File: src/rtl/demux1ne6_if.sv
// Bus bundle for the 1-to-6 demultiplexer with per-channel holding registers.
// master = producer/consumer side (testbench), slave = the demux itself.
interface demux1ne6_if #(
  parameter int W = 16
);
  logic [W-1:0] hyrja;
  logic [2:0]   s;
  logic         hyrja_valid;
  logic         hyrja_ready;
  logic [W-1:0] dalja [6];
  logic [5:0]   dalja_valid;
  logic [5:0]   dalja_ready;
  logic         gabim;
  logic [7:0]   nr_gabimeve;

  modport master (
    output hyrja, s, hyrja_valid, dalja_ready,
    input  hyrja_ready, dalja, dalja_valid, gabim, nr_gabimeve
  );

  modport slave (
    input  hyrja, s, hyrja_valid, dalja_ready,
    output hyrja_ready, dalja, dalja_valid, gabim, nr_gabimeve
  );
endinterface

File: src/rtl/demux1ne6_reg.sv
// 1-to-6 demultiplexer: each output channel is a one-entry buffer
// (holding register + valid bit). Selects 6 and 7 are illegal; such words are
// accepted and dropped, setting a sticky error flag and a saturating counter.
module demux1ne6_reg #(
  parameter int W = 16
) (
  input logic          i_clock,
  input logic          i_reset,
  demux1ne6_if.slave   bus
);

  logic [W-1:0] r_dalja [6];
  logic [5:0]   r_valid;
  logic         r_gabim;
  logic [7:0]   r_nr_gabimeve;

  logic [7:0]   w_busy;
  logic         w_illegal;
  logic         w_ready;
  logic         w_xfer;
  logic [5:0]   w_load;
  logic [5:0]   w_drain;

  // Ready/transfer decode; illegal selects index the zero-padded upper bits,
  // so they always see a free slot.
  always_comb begin
    w_busy    = {2'b00, r_valid & ~bus.dalja_ready};
    w_illegal = (bus.s > 3'd5);
    w_ready   = i_reset & ~w_busy[bus.s];
    w_xfer    = bus.hyrja_valid & w_ready;
    w_drain   = r_valid & bus.dalja_ready;
    w_load    = '0;
    for (int k = 0; k < 6; k++) begin
      if (w_xfer && !w_illegal && (bus.s == 3'(k))) w_load[k] = 1'b1;
    end
  end

  // Channel buffers and error bookkeeping; a load wins over a drain so a
  // simultaneous drain+load keeps the channel full with the new word.
  always_ff @(posedge i_clock) begin
    if (!i_reset) begin
      for (int k = 0; k < 6; k++) r_dalja[k] <= '0;
      r_valid       <= '0;
      r_gabim       <= 1'b0;
      r_nr_gabimeve <= '0;
    end else begin
      for (int k = 0; k < 6; k++) begin
        if (w_load[k]) begin
          r_dalja[k] <= bus.hyrja;
          r_valid[k] <= 1'b1;
        end else if (w_drain[k]) begin
          r_valid[k] <= 1'b0;
        end
      end
      if (w_xfer && w_illegal) begin
        r_gabim <= 1'b1;
        if (r_nr_gabimeve != 8'hFF) r_nr_gabimeve <= r_nr_gabimeve + 8'd1;
      end
    end
  end

  assign bus.hyrja_ready = w_ready;
  assign bus.dalja       = r_dalja;
  assign bus.dalja_valid = r_valid;
  assign bus.gabim       = r_gabim;
  assign bus.nr_gabimeve = r_nr_gabimeve;

endmodule

File: src/flat_wrapper.sv
// flat-port wrapper written by rule: the top's interface ports become plain ports
module demux1ne6_reg_flat 
#(
  parameter int W = 16
)
  (i_clock, i_reset, bus_hyrja, bus_s, bus_hyrja_valid, bus_dalja_ready, bus_hyrja_ready, bus_dalja, bus_dalja_valid, bus_gabim, bus_nr_gabimeve);
  demux1ne6_if #(.W(W)) bus_i ();
  input logic i_clock;
  input logic i_reset;
  input wire logic [$bits(bus_i.hyrja)-1:0] bus_hyrja;
  input wire logic [$bits(bus_i.s)-1:0] bus_s;
  input wire logic [$bits(bus_i.hyrja_valid)-1:0] bus_hyrja_valid;
  input wire logic [$bits(bus_i.dalja_ready)-1:0] bus_dalja_ready;
  output wire logic [$bits(bus_i.hyrja_ready)-1:0] bus_hyrja_ready;
  output wire logic [$bits(bus_i.dalja)-1:0] bus_dalja;
  output wire logic [$bits(bus_i.dalja_valid)-1:0] bus_dalja_valid;
  output wire logic [$bits(bus_i.gabim)-1:0] bus_gabim;
  output wire logic [$bits(bus_i.nr_gabimeve)-1:0] bus_nr_gabimeve;
  assign bus_i.hyrja = bus_hyrja;
  assign bus_i.s = bus_s;
  assign bus_i.hyrja_valid = bus_hyrja_valid;
  assign bus_i.dalja_ready = bus_dalja_ready;
  assign bus_hyrja_ready = bus_i.hyrja_ready;
  assign bus_dalja = {>>{bus_i.dalja}};
  assign bus_dalja_valid = bus_i.dalja_valid;
  assign bus_gabim = bus_i.gabim;
  assign bus_nr_gabimeve = bus_i.nr_gabimeve;
  demux1ne6_reg #(.W(W)) u_core (.i_clock(i_clock), .i_reset(i_reset), .bus(bus_i));
endmodule
File: config.mk
export PLATFORM = asap7
export DESIGN_NAME = demux1ne6_reg_flat
export DESIGN_NICKNAME = d
export VERILOG_FILES = /design/src/rtl/demux1ne6_if.sv /design/src/rtl/demux1ne6_reg.sv /design/src/flat_wrapper.sv
export SDC_FILE = /design/constraint.sdc
export NUM_CORES = 1
export LEC_CHECK = 0
export BUFFER_PORTS_ARGS = -buffer_cell BUFx2_ASAP7_75t_R
export CAP_MARGIN = 20
export CORE_MARGIN = 2
export CORE_UTILIZATION = 53
export CORNER = BC
export CTS_BUF_LIST = BUFx16f_ASAP7_75t_R
export DETAILED_ROUTE_END_ITERATION = 7
export GPL_TIMING_DRIVEN = 0
export PLACE_DENSITY = 0.83
export RECOVER_POWER = 25
export SLEW_MARGIN = 5
export SYNTH_ARGS = -nofsm -noshare
export SYNTH_HDL_FRONTEND = slang
export SYNTH_SLANG_ARGS = --single-unit
File: constraint.sdc
# times in ps, capacitances in fF
create_clock -name i_clock -period 205 [get_ports i_clock]
set_clock_uncertainty 15 [all_clocks]
set_input_delay 41 -clock i_clock [delete_from_list [all_inputs] [get_ports i_clock]]
set_output_delay 41 -clock i_clock [all_outputs]
set_load 10 [all_outputs]
## Word level (Yosys, flattened, before mapping)

Index checks and enable logic that the tools add are counted.

| operators by class | value |
|---|---|
| magnitude comparators | 2 |
| muxes and demuxes | 20 |
| add/sub/neg operators | 1 |
| bitwise logic cells | 6 |
| eq/ne operators | 6 |
| reduce and logical (&&, ||, !) cells | 17 |

Operator list:

| operator | count |
|---|---|
| $mux 1 | 19 |
| $and 6x6->6 | 2 |
| $reduce_bool 2->1 | 6 |
| $add 8x1->8 const B | 1 |
| $logic_and 1x1->1 | 8 |
| $ne 8x8->1 const B | 1 |
| $eq 3x2->1 const B | 2 |
| $eq 3x3->1 const B | 2 |
| $not 6->6 | 1 |
| $lt 3x4->1 const B | 1 |
| $bmux 1 s3 | 1 |
| $eq 3x1->1 const B | 1 |
| $gt 3x3->1 const B | 1 |
| $logic_not 3->1 | 1 |
| $and 1x1->1 | 2 |
| $reduce_and 2->1 | 1 |
| $logic_not 1->1 | 1 |
| $not 1->1 | 1 |

| word-level totals | value |
|---|---|
| bits in registers | 111 |
| logic and storage cells | 66 |
| output and inout port bits | 112 |
| input bits | 28 |

## Longest topological paths before layout

Gate-level depths: netlist (run 1).

| depth | value |
|---|---|
| word-level depth | 11 |
| mapped depth | 7 |
| depth with buffers taken out | 4 |

## Least setup slack after synthesis (run 1)

No wires, ideal clock.

| timing | value |
|---|---|
| path kind | input port to output port |
| start | in i_reset |
| end | out bus_hyrja_ready |
| data required time | 149.0 ps |
| path slack | -6.8 ps |
| buffers on the path | 3 |
| arrival | 155.8 ps |
| cell stages on the path | 4 |
| cells stage by stage | BUFx2 > BUFx2 > BUFx2 > AND4x1 |

| on the way | value |
|---|---|
| word-level cells in the longest chain between the ends | 1 |

Ends and longest elaborated chain:

| item | line | source |
|---|---|---|
| from (decl) | flat_wrapper.sv:9 | `input logic i_reset;` |
| $and 1x1->1 | demux1ne6_reg.sv:29 | `w_ready = i_reset & ~w_busy[bus.s];` |
| to (decl) | flat_wrapper.sv:14 | `output wire logic [$bits(bus_i.hyrja_ready)-1:0] bus_hyrja_ready;` |

No other way between the ends.

## Final worst setup path (run 1)

| timing | value |
|---|---|
| start | reg u_core.r_valid[5], in the netlist u_core.bus.dalja_valid[5] |
| end | out bus_hyrja_ready |

| on the way | value |
|---|---|
| word-level cells in the longest chain between the ends | 5 |

Ends and longest elaborated chain:

| item | line | source |
|---|---|---|
| from (decl) | demux1ne6_reg.sv:13 | `logic [5:0] r_valid;` |
| from (signal assigned) | demux1ne6_reg.sv:43 | `r_valid <= '0;` |
| from (signal, indexed assignment) | demux1ne6_reg.sv:50 | `r_valid[k] <= 1'b1;` |
| from (signal, indexed assignment) | demux1ne6_reg.sv:52 | `r_valid[k] <= 1'b0;` |
| $and 6x6->6 | demux1ne6_reg.sv:27 | `w_busy = {2'b00, r_valid & ~bus.dalja_ready};` |
| $bmux 1 s3 | demux1ne6_reg.sv:29 |  |
| $mux 1 (implied by the code) | demux1ne6_reg.sv:29 |  |
| $not 1->1 | demux1ne6_reg.sv:29 |  |
| $and 1x1->1 | demux1ne6_reg.sv:29 |  |

No other way between the ends. The select of a mux whose other input is x is not followed.

==> summary.txt, run 1 <==
Synth
  – Yosys Warn Count: 1
  – Largest family of logic cells by synthesized area: compound AO/OA/AOI/OAI gates
  – Yosys cell types: 27
  – Simple logic cell fraction of the synthesized area: 14.1%
  – Compound-gate portion of the synthesized area: 24.3%
  – Ys flop type: DFFHQNx1
  – Syn Nets: 548
  – Avg Cell Area, Syn: 0.126 sq um
  – Synth async-reset ratio: 0%
  – Sequential share of the synthesized area: 49.3%
  – Synth Cell Area: 65.6 sq um
  – Syn Inst Count: 520
  – Synth Register Bits: 111
  – Xor/xnor share of the synthesized area: 0%
  – Adder-Cell Fraction of Synth Area: 0%

Global route
  – First-pass GRT wire length: 2.56 mm
  – Gr usage total: 8.79%
  – Pin count of the biggest net entering global routing: 23
  – Total global routing overflow: 0
  – Vias in the first global route: 4702

Cells and area
  – Most frequent cells in the layout: 159 x BUFx2, 117 x INVx1, 111 x DFFHQNx1
  – Most common cell after layout, fill and taps aside: BUFx2
  – Synth-to-Final Area Change: 24.7%
  – Multi-input logic area: 25.3 sq um
  – Register area: 32.4 sq um
  – Post-layout nets: 701
  – Fill cells: 629
  – Utilization after layout: 68.4%
  – Diode count: 0
  – Share of cells above drive strength 1: 42.9%

Min path
  – Worst hold path type: in -> reg
  – Hold path startpoint: bus_dalja_ready[2]

Worst setup path
  – WP data required: 149 ps
  – Setup Crit Path Kind: reg -> out
  – Worst Path Max Fanout: 2
  – Crit path DAT: 168 ps
  – Crit path max-delay cell type: DFFHQNx1
  – Worst Setup Start Kind: flip-flop
  – Crit. Startpoint: u_core.bus.dalja_valid[5]
  – Max incr delay on CP: 40 ps
  – CP delay by family, top: simple AND/OR/NAND/NOR gates
  – Critical-path cell list: OR2x2 > OA21x2 > OR3x1 > AND4x2 > BUFx6f
  – WP buf/inv: 1
  – FF-to-FF Start: u_core.bus.dalja_valid[4]
  – CP Capture Type: output port

Die
  – Chip width: 15.1 microns
  – Die height: 15.1 microns
  – CORE AREA: 120 sq um
  – # IOs: 140
  – Initial Utilization: 54.9%
  – Full die area: 229 sq um
  – Rows: 40

Power and ir drop
  – Pleak: 56.7 nW
  – Peak VDD IR: 0.0139 V
  – Pwr Total: 1.77 mW
  – Pwr dens: 21700 nW/um^2

Routing
  – Drt wl/cell: 2.26 microns
  – Via-per-instance ratio: 6.90
  – Total number of vias: 5220
  – Antenna Nets Post-Route: 0
  – Router iterations before antenna repair: 4
  – Post-Route WL: 1.71 mm
  – Drt drc: 0
  – DR iter-0 viols: 88

Timing
  – Max Slew Vio Count: 0
  – Final setup vio count: 11
  – Worst slew pin tran: 63.0 ps
  – Fin crit period: 224 ps
  – Worst rel slew slack: 80.3%
  – Max Freq: 4460 MHz
  – RSZ-0062 raised after global routing: yes
  – Tcrit/Tclk final: 109%
  – Final Hold Fails: 0
  – Fin worst setup slack: -19.2 ps

Status
  – Failing checks: negative setup slack
  – Status: finished with violations

Clocking
  – TritonCTS Sinks: 111
  – # H-tree levels: 3
  – Worst-Skew Late Latency: 38 ps
  – Num CTS Buffers: 9
  – CTS tree: done
  – Clock transition at the registers of the reported paths: 12 ps
  – Clock Tree Root: BUFx16f
  – Max clock buf depth: 2

Place
  – Pre-CTS WS: -41.3 ps
  – Port bufs: 137
  – Routability congestion estimate: 0.556
  – DP HPWL: 1.30 mm

Job
  – Max-Cap Viols: 0
==> cell usage after synthesis (2+ instances only) <==
cell,n,area [sq um]
INVx1,116,5.07
DFFHQNx1,111,32.4
OA211x2,68,7.93
AO21x1,58,5.07
NAND2x1,36,3.15
AND3x1,35,3.06
BUFx2,24,1.75
AO21x2,9,0.919
OA21x2,9,0.919
OR3x1,9,0.787
BUFx3,8,0.700
OR2x2,7,0.612
NOR2x1,5,0.437
AOI21x1,4,0.467
OAI21x1,4,0.467
OR4x1,4,0.408
AND4x1,2,0.204
BUFx6f,2,0.292
==> where the power goes <==
group | switching [mW] | leakage [nW] | total, mW | internal, mW
clock | 0.314 | 3.18 | 0.724 | 0.411
sequential | 0.00760 | 18.3 | 0.852 | 0.844
combinational | 0.134 | 35.3 | 0.198 | 0.0648
total | 0.455 | 56.7 | 1.77 | 1.32
==> tightest hold or removal path, delay by kind of cell <==
family                 cells  cell delay (ps)
AO/OA/AOI/OAI              1                7
buffers and inverters      1               11
AND/OR/NAND/NOR            1               14
==> registers in the layout (all words and copies together), names as in the netlist <==
name	cells
u_core.bus.gabim	1
u_core.bus.dalja_valid	6
u_core.bus.nr_gabimeve	8
u_core.bus.dalja	96
==> cell families (layout without fill, tap and decap cells) <==
logic type,after synthesis,after routing
compound gates,153,153
buf+inv,153,309
flops,111,111
simple gates,103,103
==> through the flow <==
stage          TNS [ps]  hold WS, ps  std cells  instance area [sq um]
3_3_place_gp       -258         23.5        737                   77.9
4_1_cts           -18.5         6.05        756                   81.7
2_1_floorplan         0         21.3        520                   65.6
6_report          -76.1         8.24        756                   81.8
3_5_place_dp       -298         23.6        737                   77.9
5_1_grt            -131         6.71        756                   81.8
==> path summary, 6_finish.rpt <==
path,to,slack [ps],cells past startpoint
hold reg to reg,u_core.bus.nr_gabimeve[7],25,1
setup reg to reg,u_core.bus.dalja[28],-7,6
hold / removal,u_core.bus.dalja_valid[2],8,3
setup / recovery,bus_hyrja_ready,-19,5
==> layout make-up <==
| class | instances | area share [%] |
|---|---|---|
| Timing Repair Buffer | 144 | 13.0 |
| Tap cell | 80 | 2.85 |
| Inverter | 118 | 6.35 |
| Buffer | 33 | 3.32 |
| Multi-Input combinational cell | 256 | 30.9 |
| Sequential cell | 111 | 39.6 |
| Clock buffer | 9 | 3.53 |
| Clock inverter | 5 | 0.446 |
==> layer usage <==
layer  global-route usage [%]  wire (microns)  vias up
M7                          0               0        -
M6                          0               1        0
M5                       2.35              60        2
M4                       4.10             219       74
M3                       16.8             764      403
M2                       19.7             660     2742
M1                          -               -     1999
==> repair_timing <==
item | in CTS | in global routing
setup endpoints to repair | 1 | 8
pin swaps | 5 | 0
gates cloned | 0 | 0
hold buffers | 0 | 0
gates resized for setup | 3 | 2
setup buffers | 7 | 0
Note: power is estimated with default switching activity, not from simulation.
==> run 2: changes to the inputs <==
==> constraint.sdc (replaced) <==
# times in ps, capacitances in fF
create_clock -name i_clock -period 205 [get_ports i_clock]
set_clock_uncertainty 15 [all_clocks]
set_input_delay 0 -clock i_clock [delete_from_list [all_inputs] [get_ports i_clock]]
set_output_delay 0 -clock i_clock [all_outputs]
set_load 10 [all_outputs]
==> summary.txt, run 2 (same netlist as run 1, synthesis figures left out) <==
Place
  – DP HPWL: 1.30 mm
  – Inst Count DP: 737
  – Port bufs: 137
  – Routability congestion estimate: 0.558
  – Post-DP Area: 77.9 sq um

Timing
  – Setup TNS: 0 ps
  – Fin crit period: 198 ps
  – RSZ-0062 raised after global routing: no
  – Final Hold Fails: 0
  – Max Freq: 5050 MHz
  – Tcrit/Tclk final: 96.6%
  – Worst rel slew slack: 81.0%
  – Worst slew pin tran: 60.8 ps
  – Max Slew Vio Count: 0
  – Worst hold slack: 2.38 ps
  – Final setup vio count: 0

Clocking
  – Num CTS Buffers: 9
  – Worst-Skew Late Latency: 38 ps
  – Postcts setup bufs: 0
  – Post-CTS Resized: 0
  – # H-tree levels: 3
  – Clock transition at the registers of the reported paths: 12 ps
  – Max clock buf depth: 2
  – Hold buffers post-CTS: 94
  – TritonCTS Sinks: 111
  – CTS tree: done
  – Clock Tree Root: BUFx16f

Cells and area
  – Largest register FFs: 96
  – Share of cells above drive strength 1: 49.5%
  – Finished Layout Cells: 847
  – Diode count: 0
  – Fill cells: 582
  – Post-layout nets: 790
  – Synth-to-Final Area Change: 35.1%
  – Most common cell after layout, fill and taps aside: BUFx2
  – Most frequent cells in the layout: 255 x BUFx2, 116 x INVx1, 111 x DFFHQNx1
  – Finished Cell Area: 88.6 sq um

Power and ir drop
  – Pleak: 61.1 nW
  – Peak VDD IR: 0.0133 V
  – Pwr dens: 21400 nW/um^2

Routing
  – Drt wl/cell: 2.18 microns
  – Antenna Nets Post-Route: 0
  – Wire length on M2: 646 microns
  – M3 wire length: 902 microns
  – M4 wire length: 228 microns
  – DR iter-0 viols: 135
  – Drt drc: 0
  – Post-Route WL: 1.85 mm
  – Via-per-instance ratio: 6.75
  – Total number of vias: 5718
  – Router iterations before antenna repair: 4

Die
  – # IOs: 140
  – Initial Utilization: 54.9%
  – Rows: 40
  – CORE AREA: 120 sq um
  – Chip width: 15.1 microns
  – Die height: 15.1 microns
  – Full die area: 229 sq um

Worst setup path
  – Worst Setup Start Kind: flip-flop
  – Worst Path Max Fanout: 10
  – Setup Crit Path Kind: reg -> reg
  – Crit path DAT: 213 ps
  – CP Capture Type: flip-flop
  – WP data required: 219 ps

Job
  – Max-Cap Viols: 0

Global route
  – First-pass GRT wire length: 2.81 mm
  – Total global routing overflow: 0
  – Pin count of the biggest net entering global routing: 18
  – Gr usage total: 9.56%
  – Vias in the first global route: 5196

Min path
  – Worst hold path type: in -> reg

Status
  – Status: finished, final reports clean
run 2: cell types whose count changed in the layout (fill, tap and decap cells not counted), sizes merged:
cell  previous run  this run
BUF            186       277
run 2: power by group:
group | total, mW | switching (mW) | internal [mW]
logic | 0.230 | 0.142 | 0.0879
clock network | 0.816 | 0.321 | 0.495
registers | 0.852 | 0.00787 | 0.844
run 2: final timing paths:
check	start	to	slack, ps	cells past startpoint
max	u_core.bus.dalja_valid[4]	u_core.bus.dalja[30]	7	6
min	bus_dalja_ready[1]	u_core.bus.dalja_valid[1]	2	6
max reg2reg	u_core.bus.dalja_valid[4]	u_core.bus.dalja[30]	7	6
min reg2reg	u_core.bus.nr_gabimeve[7]	u_core.bus.nr_gabimeve[7]	26	1
run 2: layer usage:
| layer | vias up | GRT usage [%] | share of wire [%] |
|---|---|---|---|
| M5 | 0 | 2.74 | 3.7 |
| M6 | 0 | 0 | 0 |
| M7 | - | 0 | 0 |
| M3 | 459 | 19.9 | 49 |
| M2 | 3001 | 20.0 | 35 |
| M4 | 79 | 3.78 | 12 |
| M1 | 2179 | - | - |
run 2: final cells by class:
class	instances	area (sq um)	area share (%)
plain buffers	35	2.86	3.23
repair buffers	231	16.8	19.0
flip-flops and latches	111	32.4	36.5
clock buffers	11	3.53	3.98
inverters	118	5.21	5.87
multi-input cells	256	25.2	28.4
clock inverters	5	0.306	0.346
well taps	80	2.33	2.63
run 2: critical path, stage by stage (launching register included):
cell	delay, ps
DFFHQNx1	46
NOR2x1	15
OR3x2	35
INVx2	17
BUFx2	27
AO21x1	18
BUFx2	13
run 2: stage by stage:
step                      setup slack (ps)  util (%)  total power, mW
after detailed placement              11.8      65.2             1.07
after CTS                             10.6      74.1             1.90
after global routing                 0.135      74.1             1.93
final                                 6.90      74.1             1.90
after global placement                13.0      65.2             1.07
after floorplan                       20.9         -             1.02
